## config.mk

```make
export PLATFORM = ihp-sg13g2
export DESIGN_NAME = stage_seq_flat
export DESIGN_NICKNAME = d
export VERILOG_FILES = /design/src/rtl/stage_seq_if.sv /design/src/rtl/stage_seq.sv /design/src/flat_wrapper.sv
export SDC_FILE = /design/constraint.sdc
export NUM_CORES = 1
export LEC_CHECK = 0
export BUFFER_PORTS_ARGS = -buffer_cell sg13g2_buf_4
export CELL_PAD_IN_SITES_DETAIL_PLACEMENT = 1
export CELL_PAD_IN_SITES_GLOBAL_PLACEMENT = 2
export CORE_UTILIZATION = 30
export CTS_CLUSTER_SIZE = 7
export DETAILED_ROUTE_END_ITERATION = 7
export PLACE_DENSITY_LB_ADDON = 0.25
export RECOVER_POWER = 100
export SLEW_MARGIN = 5
export SYNTH_ARGS = -nofsm -noshare
export SYNTH_HDL_FRONTEND = slang
export SYNTH_SLANG_ARGS = --single-unit
```

## constraint.sdc

```tcl
create_clock -name clk -period 0.83 [get_ports clk]
set_input_delay 0.166 -clock clk [delete_from_list [all_inputs] [get_ports clk]]
set_output_delay 0.166 -clock clk [all_outputs]
set_load 0.01 [all_outputs]
```

## src/rtl/stage_seq_if.sv

```systemverilog
// Handshake bundle between the RK16 core top level and the stage sequencer.
// The master is the core/debug side; the sequencer connects as slave.
interface stage_seq_if;
  logic       run;
  logic       step;
  logic       halt_req;
  logic       mem_ready;
  logic       dbg_req;
  logic       dbg_gnt;
  logic [3:0] stage;
  logic       inst_we;
  logic       pc_we;
  logic       reg_we;
  logic       halted;
  logic       timeout;

  modport master (
    output run, step, halt_req, mem_ready, dbg_req,
    input  dbg_gnt, stage, inst_we, pc_we, reg_we, halted, timeout
  );

  modport slave (
    input  run, step, halt_req, mem_ready, dbg_req,
    output dbg_gnt, stage, inst_we, pc_we, reg_we, halted, timeout
  );
endinterface

```

## src/rtl/stage_seq.sv

```systemverilog
// RK16 four-stage instruction sequencer: one-hot stage drive, memory stalls with timeout,
// run/halt/single-step and debug port steal. Optional RK16_SEQ_PERF_EN adds a retired counter.
module stage_seq #(
  parameter int WAIT_MAX = 15,
  parameter int WAIT_W   = 8
) (
  input  logic        clk,
  input  logic        rst,
  stage_seq_if.slave  bus
`ifdef RK16_SEQ_PERF_EN
  ,
  output logic [15:0] retired
`endif
);

  typedef enum logic [2:0] {
    IDLE = 3'd0,
    S0   = 3'd1,
    S1   = 3'd2,
    S2   = 3'd3,
    S3   = 3'd4,
    DBG  = 3'd5
  } state_t;

  localparam logic [WAIT_W-1:0] WAIT_LIM = WAIT_W'(WAIT_MAX);

  state_t              state_r;
  state_t              state_nxt_s;
  state_t              bnd_nxt_s;
  logic [WAIT_W-1:0]   wait_cnt_r;
  logic [WAIT_W-1:0]   wait_cnt_nxt_s;
  logic                token_r;
  logic                token_nxt_s;
  logic                timeout_r;
  logic                timeout_nxt_s;
  logic                pending_s;

  // State, stall counter, step token and sticky timeout registers
  always_ff @(posedge clk) begin
    if (rst) begin
      state_r    <= IDLE;
      wait_cnt_r <= '0;
      token_r    <= 1'b0;
      timeout_r  <= 1'b0;
    end else begin
      state_r    <= state_nxt_s;
      wait_cnt_r <= wait_cnt_nxt_s;
      token_r    <= token_nxt_s;
      timeout_r  <= timeout_nxt_s;
    end
  end

  // Next state, stall counting, token and timeout bookkeeping
  always_comb begin
    state_nxt_s    = state_r;
    wait_cnt_nxt_s = '0;
    token_nxt_s    = token_r;
    timeout_nxt_s  = timeout_r;
    bnd_nxt_s      = IDLE;

    // A step seen while idle counts as pending in the same cycle, so it starts without delay.
    pending_s = token_r | ((state_r == IDLE) & bus.step);

    if (bus.halt_req) begin
      bnd_nxt_s = IDLE;
    end else if (bus.dbg_req) begin
      bnd_nxt_s = DBG;
    end else if (bus.run | pending_s) begin
      bnd_nxt_s = S0;
    end else begin
      bnd_nxt_s = IDLE;
    end

    case (state_r)
      IDLE: state_nxt_s = bnd_nxt_s;
      S0, S1, S2: begin
        if (bus.mem_ready) begin
          case (state_r)
            S0:      state_nxt_s = S1;
            S1:      state_nxt_s = S2;
            default: state_nxt_s = S3;
          endcase
        end else if (wait_cnt_r == WAIT_LIM) begin
          state_nxt_s   = IDLE;
          timeout_nxt_s = 1'b1;
        end else begin
          wait_cnt_nxt_s = wait_cnt_r + WAIT_W'(1);
        end
      end
      S3:  state_nxt_s = bnd_nxt_s;
      DBG: begin
        if (bus.dbg_req) begin
          state_nxt_s = DBG;
        end else begin
          state_nxt_s = bnd_nxt_s;
        end
      end
      default: state_nxt_s = IDLE;
    endcase

    if (state_nxt_s == S0) begin
      token_nxt_s = 1'b0;
    end else if ((state_r == IDLE) && bus.step) begin
      token_nxt_s = 1'b1;
    end else begin
      token_nxt_s = token_r;
    end

    if ((state_r == IDLE) && (state_nxt_s == S0)) begin
      timeout_nxt_s = 1'b0;
    end else begin
      timeout_nxt_s = timeout_nxt_s;
    end
  end

  // One-hot stage decode from the state register
  always_comb begin
    bus.stage = 4'b0000;
    case (state_r)
      S0:      bus.stage = 4'b0001;
      S1:      bus.stage = 4'b0010;
      S2:      bus.stage = 4'b0100;
      S3:      bus.stage = 4'b1000;
      default: bus.stage = 4'b0000;
    endcase
  end

  assign bus.dbg_gnt = (state_r == DBG);
  assign bus.halted  = (state_r == IDLE);
  assign bus.pc_we   = (state_r == S3);
  assign bus.reg_we  = (state_r == S3);
  assign bus.inst_we = (state_r == S0) & bus.mem_ready;
  assign bus.timeout = timeout_r;

`ifdef RK16_SEQ_PERF_EN
  // Retired-instruction counter, one per writeback, wrapping
  always_ff @(posedge clk) begin
    if (rst) begin
      retired <= 16'h0000;
    end else if (state_r == S3) begin
      retired <= retired + 16'h0001;
    end else begin
      retired <= retired;
    end
  end
`endif

endmodule

```

## src/flat_wrapper.sv

```systemverilog
// flat-port wrapper written by rule: the top's interface ports become plain ports
module stage_seq_flat 
#(
  parameter int WAIT_MAX = 15,
  parameter int WAIT_W   = 8
)
  (clk, rst, bus_run, bus_step, bus_halt_req, bus_mem_ready, bus_dbg_req, bus_dbg_gnt, bus_stage, bus_inst_we, bus_pc_we, bus_reg_we, bus_halted, bus_timeout);
  stage_seq_if bus_i ();
  input  logic clk;
  input  logic rst;
  input wire logic [$bits(bus_i.run)-1:0] bus_run;
  input wire logic [$bits(bus_i.step)-1:0] bus_step;
  input wire logic [$bits(bus_i.halt_req)-1:0] bus_halt_req;
  input wire logic [$bits(bus_i.mem_ready)-1:0] bus_mem_ready;
  input wire logic [$bits(bus_i.dbg_req)-1:0] bus_dbg_req;
  output wire logic [$bits(bus_i.dbg_gnt)-1:0] bus_dbg_gnt;
  output wire logic [$bits(bus_i.stage)-1:0] bus_stage;
  output wire logic [$bits(bus_i.inst_we)-1:0] bus_inst_we;
  output wire logic [$bits(bus_i.pc_we)-1:0] bus_pc_we;
  output wire logic [$bits(bus_i.reg_we)-1:0] bus_reg_we;
  output wire logic [$bits(bus_i.halted)-1:0] bus_halted;
  output wire logic [$bits(bus_i.timeout)-1:0] bus_timeout;
  assign bus_i.run = bus_run;
  assign bus_i.step = bus_step;
  assign bus_i.halt_req = bus_halt_req;
  assign bus_i.mem_ready = bus_mem_ready;
  assign bus_i.dbg_req = bus_dbg_req;
  assign bus_dbg_gnt = bus_i.dbg_gnt;
  assign bus_stage = bus_i.stage;
  assign bus_inst_we = bus_i.inst_we;
  assign bus_pc_we = bus_i.pc_we;
  assign bus_reg_we = bus_i.reg_we;
  assign bus_halted = bus_i.halted;
  assign bus_timeout = bus_i.timeout;
  stage_seq #(.WAIT_MAX(WAIT_MAX), .WAIT_W(WAIT_W)) u_core (.clk(clk), .rst(rst), .bus(bus_i));
endmodule
```

==> impl_results.md, run 1 <==
- CTS tree: done
- Initial antenna violation count: 0
- GRT Total Usage: 4.149%
- Post-DR vias/cell: 5.053
- Flop pwr share: 61.3%
- Crit-path cells: nand2b_2, buf_2, nor3_2, buf_2, buf_8
- FF/Latch Area: 647.7 um^2
- TritonCTS buffer count: 3
- Reg clk slew, reported paths: 80 ps
- Slowest stage delay, CP: 210 ps
- Synthesized area: 0.001388 mm^2
- Comb pwr share: 24.0%
- Routed wire per std cell: 21.88 um
- Crit-path most repeated cell: buf_2
- Fmax: 992.8 MHz
- RSZ-0062 raised after global routing: yes
- Die width: 103.0 um
- Number of cell rows: 17
- Initial detailed-routing violation count: 24
- Clk network pwr share: 14.7%
- Placeable Area: 0.004349 mm^2
- Worst-skew pair later-pin latency: 180 ps
- Mapped Avg Cell Area: 16.52 um^2
- Footprint of the multi-input gates: 731.2 um^2
- Clk buf depth: 2
- Maximum VDD drop: 0.005695 V
- Buf/Inv on CP: 3
- Pwr Total: 1.445 mW
- Max-fanout violation count: 0
- Post-synthesis register bit count: 13
- Hold Fails Final Rpt: 0
- Arrival @ worst endpoint: 840 ps
- Tcrit/Tclk final: 121.4%
- Pint: 1.147 mW
- CP required: 660 ps
- Synth cell types: 32
- CP Capture Type: output pin
- Post-DP HPWL: 2324 um
- Setup violations, final: 22
- CP Max Fanout: 3
- Most frequent cells in the layout: buf_1, buf_2, tiehi, nor2_2, buf_4
- Final instance area: 0.002185 mm^2
- Tap Count: 0
- Fin. max-slew vios: 0
- Switching Fraction: 20.67%
- # IOs: 17
- Antenna-violating nets left: 0
- Clock Sinks: 13
- Die ar.: 0.01061 mm^2
- Status: finished, violations left
- CP Class: reg -> out
- Post-route worst setup slack: -177.2 ps
- Fin nets: 160
- Hold WC Path Type: in -> reg
- DRC: 0
- Most common cell after layout, fill and taps aside: buf_1
- MaxCap Viol Count: 0
- CP top delay family: buffers and inverters
- Clk_skew: 0.9386 ps
- Register area share after synthesis: 45.88%
- IO buf count: 16
- Drt pass-1 iters: 4
- Die height: 103.0 um
- Initial Util: 31.91%
- Worst setup SP type: register
- Congestion Overflow GR: 0
- Diode count: 0
- Failing checks: negative setup slack
- Hold WS: 259.2 ps
- Largest net degree at the start of global routing: 9
- Relative slew slack: 92.84%
- Hold buffer count at CTS: 0
- Post-place setup slack: -106.4 ps
- Post-DP Area: 0.001833 mm^2
- Tightest Pin Transition: 179.5 ps
- Final wirelength: 3325 um
- Root buffer cell: buf_2
- Cell count after synthesis: 84
- GPL Wtd Cong: 0.4405
- Ys Warns: 1
- # fillers: 306
- Area Overhead vs Synth: 57.39%
- NetSw: 0.2987 mW
- Pleak: 135.9 nW
- Vias in the first global route: 794
- Share of cells above drive strength 1: 45.39%
- Slowest-stage cell, CP: dfrbpq_2
- PwrDens: 661.6 mW/mm^2
- DR vias: 768
- Depth of the CTS H-tree: 1
- Fin crit period: 1007 ps
- First-pass GRT wire length: 4917 um
[area by class of cell]
cell class              instances  share of cell area, %
clock buffers                   3                  1.246
multi-input cells              63                  33.47
clock inverters                 1                 0.2492
inverters                       2                 0.5814
repair buffers                 57                  30.48
flip-flops and latches         13                  29.65
tie cells                      13                  4.319
[sequential cells by signal, summed over array words and instances (netlist names)]
| name | flops |
|---|---|
| u_core.bus.timeout | 1 |
| u_core.state_r | 3 |
| u_core.token_r | 1 |
| u_core.wait_cnt_r | 8 |
[metrics by stage]
stage | TNS, ps | util, % | std cells
2_1_floorplan | -31.91 | - | 96
3_3_place_gp | -501.9 | 42.14 | 132
3_5_place_dp | -600.6 | 42.14 | 132
4_1_cts | -1974 | 47.27 | 145
5_1_grt | -3933 | 50.23 | 152
6_report | -2447 | 50.23 | 152
[cells in the mapped netlist, drive strengths merged]
| cell type | instances | area share, % |
|---|---|---|
| nor2 | 15 | 8.1 |
| dfrbpq | 13 | 46 |
| nand2b | 6 | 4.7 |
| buf | 5 | 5.1 |
| nor3 | 5 | 4.3 |
| xor2 | 5 | 5.2 |
| a21oi | 4 | 3.4 |
| nor2b | 4 | 2.6 |
| nand2 | 3 | 1.6 |
| nand4 | 3 | 2.4 |
| o21ai | 3 | 2.0 |
| and4 | 2 | 2.1 |
| inv | 2 | 0.78 |
| nand3 | 2 | 1.3 |
| nor4 | 2 | 2.4 |
| or2 | 2 | 1.4 |
| a21o | 1 | 0.92 |
| a22oi | 1 | 0.78 |
| and2 | 1 | 0.65 |
| and3 | 1 | 0.92 |
| nand3b | 1 | 0.92 |
| or4 | 1 | 1.0 |
| tiehi | 1 | 0.52 |
| xnor2 | 1 | 1.0 |
[worst reg2reg max path: cells and delay by family (launching register included)]
family | cells | stage delay (ps)
DFF | 1 | 240
and+or+nand+nor | 3 | 310
buffers and inverters | 1 | 100
AOI/OAI and AO/OA | 2 | 220
[per-layer routing]
| layer | track usage (%) | up-vias | part of all wire, % | wire length [um] |
|---|---|---|---|---|
| Metal2 | 11.90 | 342 | 61 | 2033 |
| Metal3 | 5.569 | 10 | 36 | 1193 |
| Metal5 | 0 | - | 0 | 0 |
| Metal4 | 0 | 0 | 2.9 | 97 |
| Metal1 | - | 416 | - | - |
[cell families after synthesis]
logic type	synth area share (%)
buf+inv	5.883
simple gates	34.38
compound gates	7.056
flops	45.88
other cells	0.5229
xor+xnor	6.275
[power by group through the flow]
stage               clock, mW  combinational [mW]  sequential [mW]
floorplan                   0               0.150            0.899
global placement            0               0.237            0.903
detailed placement          0               0.242            0.904
CTS                     0.219               0.294            0.887
global route            0.240               0.377            0.885
finish                  0.212               0.347            0.886
[final timing paths]
kind                 startpoint                  to  slack (ps)  cells after the start
max           u_core.state_r[2]         bus_inst_we        -180                      5
min                         rst   u_core.state_r[2]         260                      3
max reg2reg   u_core.state_r[1]   u_core.state_r[0]        -170                      6
min reg2reg  u_core.bus.timeout  u_core.bus.timeout         320                      2
[timing repair]
action,CTS,global route
hold endpoints to repair,0,0
resized for setup,26,18
setup endpoints to repair,22,22
setup buffers,9,9
pin swaps,13,7
No activity file was read; power rests on OpenSTA's default activity.
==> run 2: changes to the inputs <==
--- a/config.mk
+++ b/config.mk
@@ -11,8 +11,10 @@
 export CORE_UTILIZATION = 30
 export CTS_CLUSTER_SIZE = 7
 export DETAILED_ROUTE_END_ITERATION = 7
+export GPL_ROUTABILITY_DRIVEN = 0
 export PLACE_DENSITY_LB_ADDON = 0.25
 export RECOVER_POWER = 100
+export SKIP_CTS_REPAIR_TIMING = 1
 export SLEW_MARGIN = 5
 export SYNTH_ARGS = -nofsm -noshare
 export SYNTH_HDL_FRONTEND = slang
==> impl_results.md, run 2 (same netlist as run 1, synthesis figures left out) <==
- Switching Fraction: 20.52% (-0.15 points)
- Most common cell after layout, fill and taps aside: buf_1
- Fmax: 962.8 MHz (-3.0%)
- Die height: 103.0 um (unchanged)
- Hold Fails Final Rpt: 0 (unchanged)
- Placeable Area: 0.004349 mm^2 (unchanged)
- NetSw: 0.2963 mW (-0.82%)
- CP required: 660 ps (about the same)
- PwrDens: 661.1 mW/mm^2 (about the same)
- Depth of the CTS H-tree: 1 (unchanged)
- Footprint of the multi-input gates: 742.1 um^2 (+1.5%)
- FF/Latch Area: 647.7 um^2 (unchanged)
- Pwr Total: 1.444 mW (about the same)
- MaxCap Viol Count: 0 (unchanged)
- Status: finished, violations left
- # fillers: 304 (-0.65%)
- Area Overhead vs Synth: 57.39% (unchanged)
- TNS Setup: -2184 ps (+263.4 ps)
- Routed wire per std cell: 21.96 um (+0.39%)
- CP Max Fanout: 4 (+1)
- Max reg flops: 8 (unchanged)
- Fin nets: 157 (-1.9%)
- Reg clk slew, reported paths: 80 ps (about the same)
- Comb pwr share: 23.9% (about the same)
- Die ar.: 0.01061 mm^2 (unchanged)
- Maximum VDD drop: 0.005607 V (-1.6%)
- Post-DR vias/cell: 5.181 (+2.5%)
- RSZ-0062 raised after global routing: yes
- Clk network pwr share: 14.8% (about the same)
- Relative slew slack: 93.51% (+0.66 points)
- Final instance area: 0.002185 mm^2 (unchanged)
- Largest regs: u_core.wait_cnt_r (8), u_core.state_r (3)
- Most frequent cells in the layout: buf_1, buf_2, tiehi, buf_4
- Fin crit period: 1039 ps (+31.37 ps)
- Post-DP HPWL: 2324 um (unchanged)
- Tcrit/Tclk final: 125.1% (+3.8 points)
- First-pass GRT wire length: 4536 um (-7.7%)
- Pint: 1.148 mW (+0.10%)
- Most flop-heavy register: u_core.wait_cnt_r
- DR vias: 772 (+0.52%)
- Failing checks: negative setup slack
- CTS tree: done
- Congestion Overflow GR: 0 (unchanged)
- Utilization of the core after routing: 50.23% (unchanged)
- Initial antenna violation count: 0 (unchanged)
- Tightest Pin Transition: 162.8 ps (-16.66 ps)
- Worst setup SP type: register
- TritonCTS buffer count: 3 (unchanged)
- Share of cells above drive strength 1: 46.98% (+1.6 points)
- Flop pwr share: 61.4% (about the same)
- Clk buf depth: 2 (unchanged)
- Final wirelength: 3272 um (-1.6%)
- CP Class: reg -> out
- Clk_skew: 5.008 ps (+4.070 ps)
- Clock Sinks: 13 (unchanged)
- Arrival @ worst endpoint: 870 ps (+30 ps)
- Pleak: 135.3 nW (-0.44%)
- Number of cell rows: 17 (unchanged)
- Die width: 103.0 um (unchanged)
- Hold WS: 254.2 ps (-5.014 ps)
- Max-fanout violation count: 0 (unchanged)
- Initial Util: 31.91% (unchanged)
- Worst-skew pair later-pin latency: 180 ps (about the same)
- Fin. max-slew vios: 0 (unchanged)
- Drt pass-1 iters: 4 (unchanged)
- Post-route worst setup slack: -208.6 ps (-31.37 ps)
- GRT Total Usage: 3.835% (-0.31 points)
- Hold WC Path Type: in -> reg
- Largest net degree at the start of global routing: 9 (unchanged)
- DRC: 0 (unchanged)
- Initial detailed-routing violation count: 23 (-4.2%)
- Post-DP Area: 0.001833 mm^2 (unchanged)
- Antenna-violating nets left: 0 (unchanged)
- Vias in the first global route: 735 (-7.4%)
- Root buffer cell: buf_2
- Diode count: 0 (unchanged)
- CP Capture Type: output pin
- # IOs: 17 (unchanged)
- Setup violations, final: 18 (-18%)
- Tap Count: 0 (unchanged)
- IO buf count: 16 (unchanged)
==> run 2: metal layers <==
metal	global-route usage [%]	routed length, um	vias up
Metal1	-	-	413
Metal2	10.52	2006	345
Metal3	5.501	1192	14
Metal4	0	73	0
Metal5	0	0	-
==> run 2: power groups by stage <==
stage	sequential, mW	clock (mW)	combinational (mW)
floorplan	0.899	0	0.150
global placement	0.903	0	0.237
detailed placement	0.904	0	0.242
CTS	0.883	0.219	0.243
global route	0.885	0.241	0.374
finish	0.886	0.213	0.345
==> run 2: critical path, stage by stage (launching register included) <==
cell and delay [ps]:
dfrbpq_2 210, nand2b_2 130, buf_2 100, nor3_2 80, buf_2 100, buf_8 70
==> run 2: through the flow <==
stage,worst slack [ps],cells
final,-208.6,149
after CTS,-284.5,136
after floorplan,-15.74,96
after detailed placement,-106.4,132
after global placement,-101.6,132
after global routing,-281.0,149
==> run 2: final timing paths <==
check | startpoint | to | slack (ps) | depth (start not counted)
hold reg to reg | u_core.bus.timeout | u_core.bus.timeout | 330 | 2
setup reg to reg | u_core.state_r[1] | u_core.state_r[0] | -120 | 6
setup / recovery | u_core.state_r[2] | bus_inst_we | -210 | 5
hold / removal | rst | u_core.state_r[2] | 250 | 3
==> run 2: area by class of cell <==
class / count / area share (%)
Sequential cell: 13 / 29.65
Clock inverter: 1 / 0.2492
Tie cell: 13 / 4.319
Clock buffer: 3 / 1.246
Timing Repair Buffer: 54 / 29.98
Multi-Input combinational cell: 63 / 33.97
Inverter: 2 / 0.5814
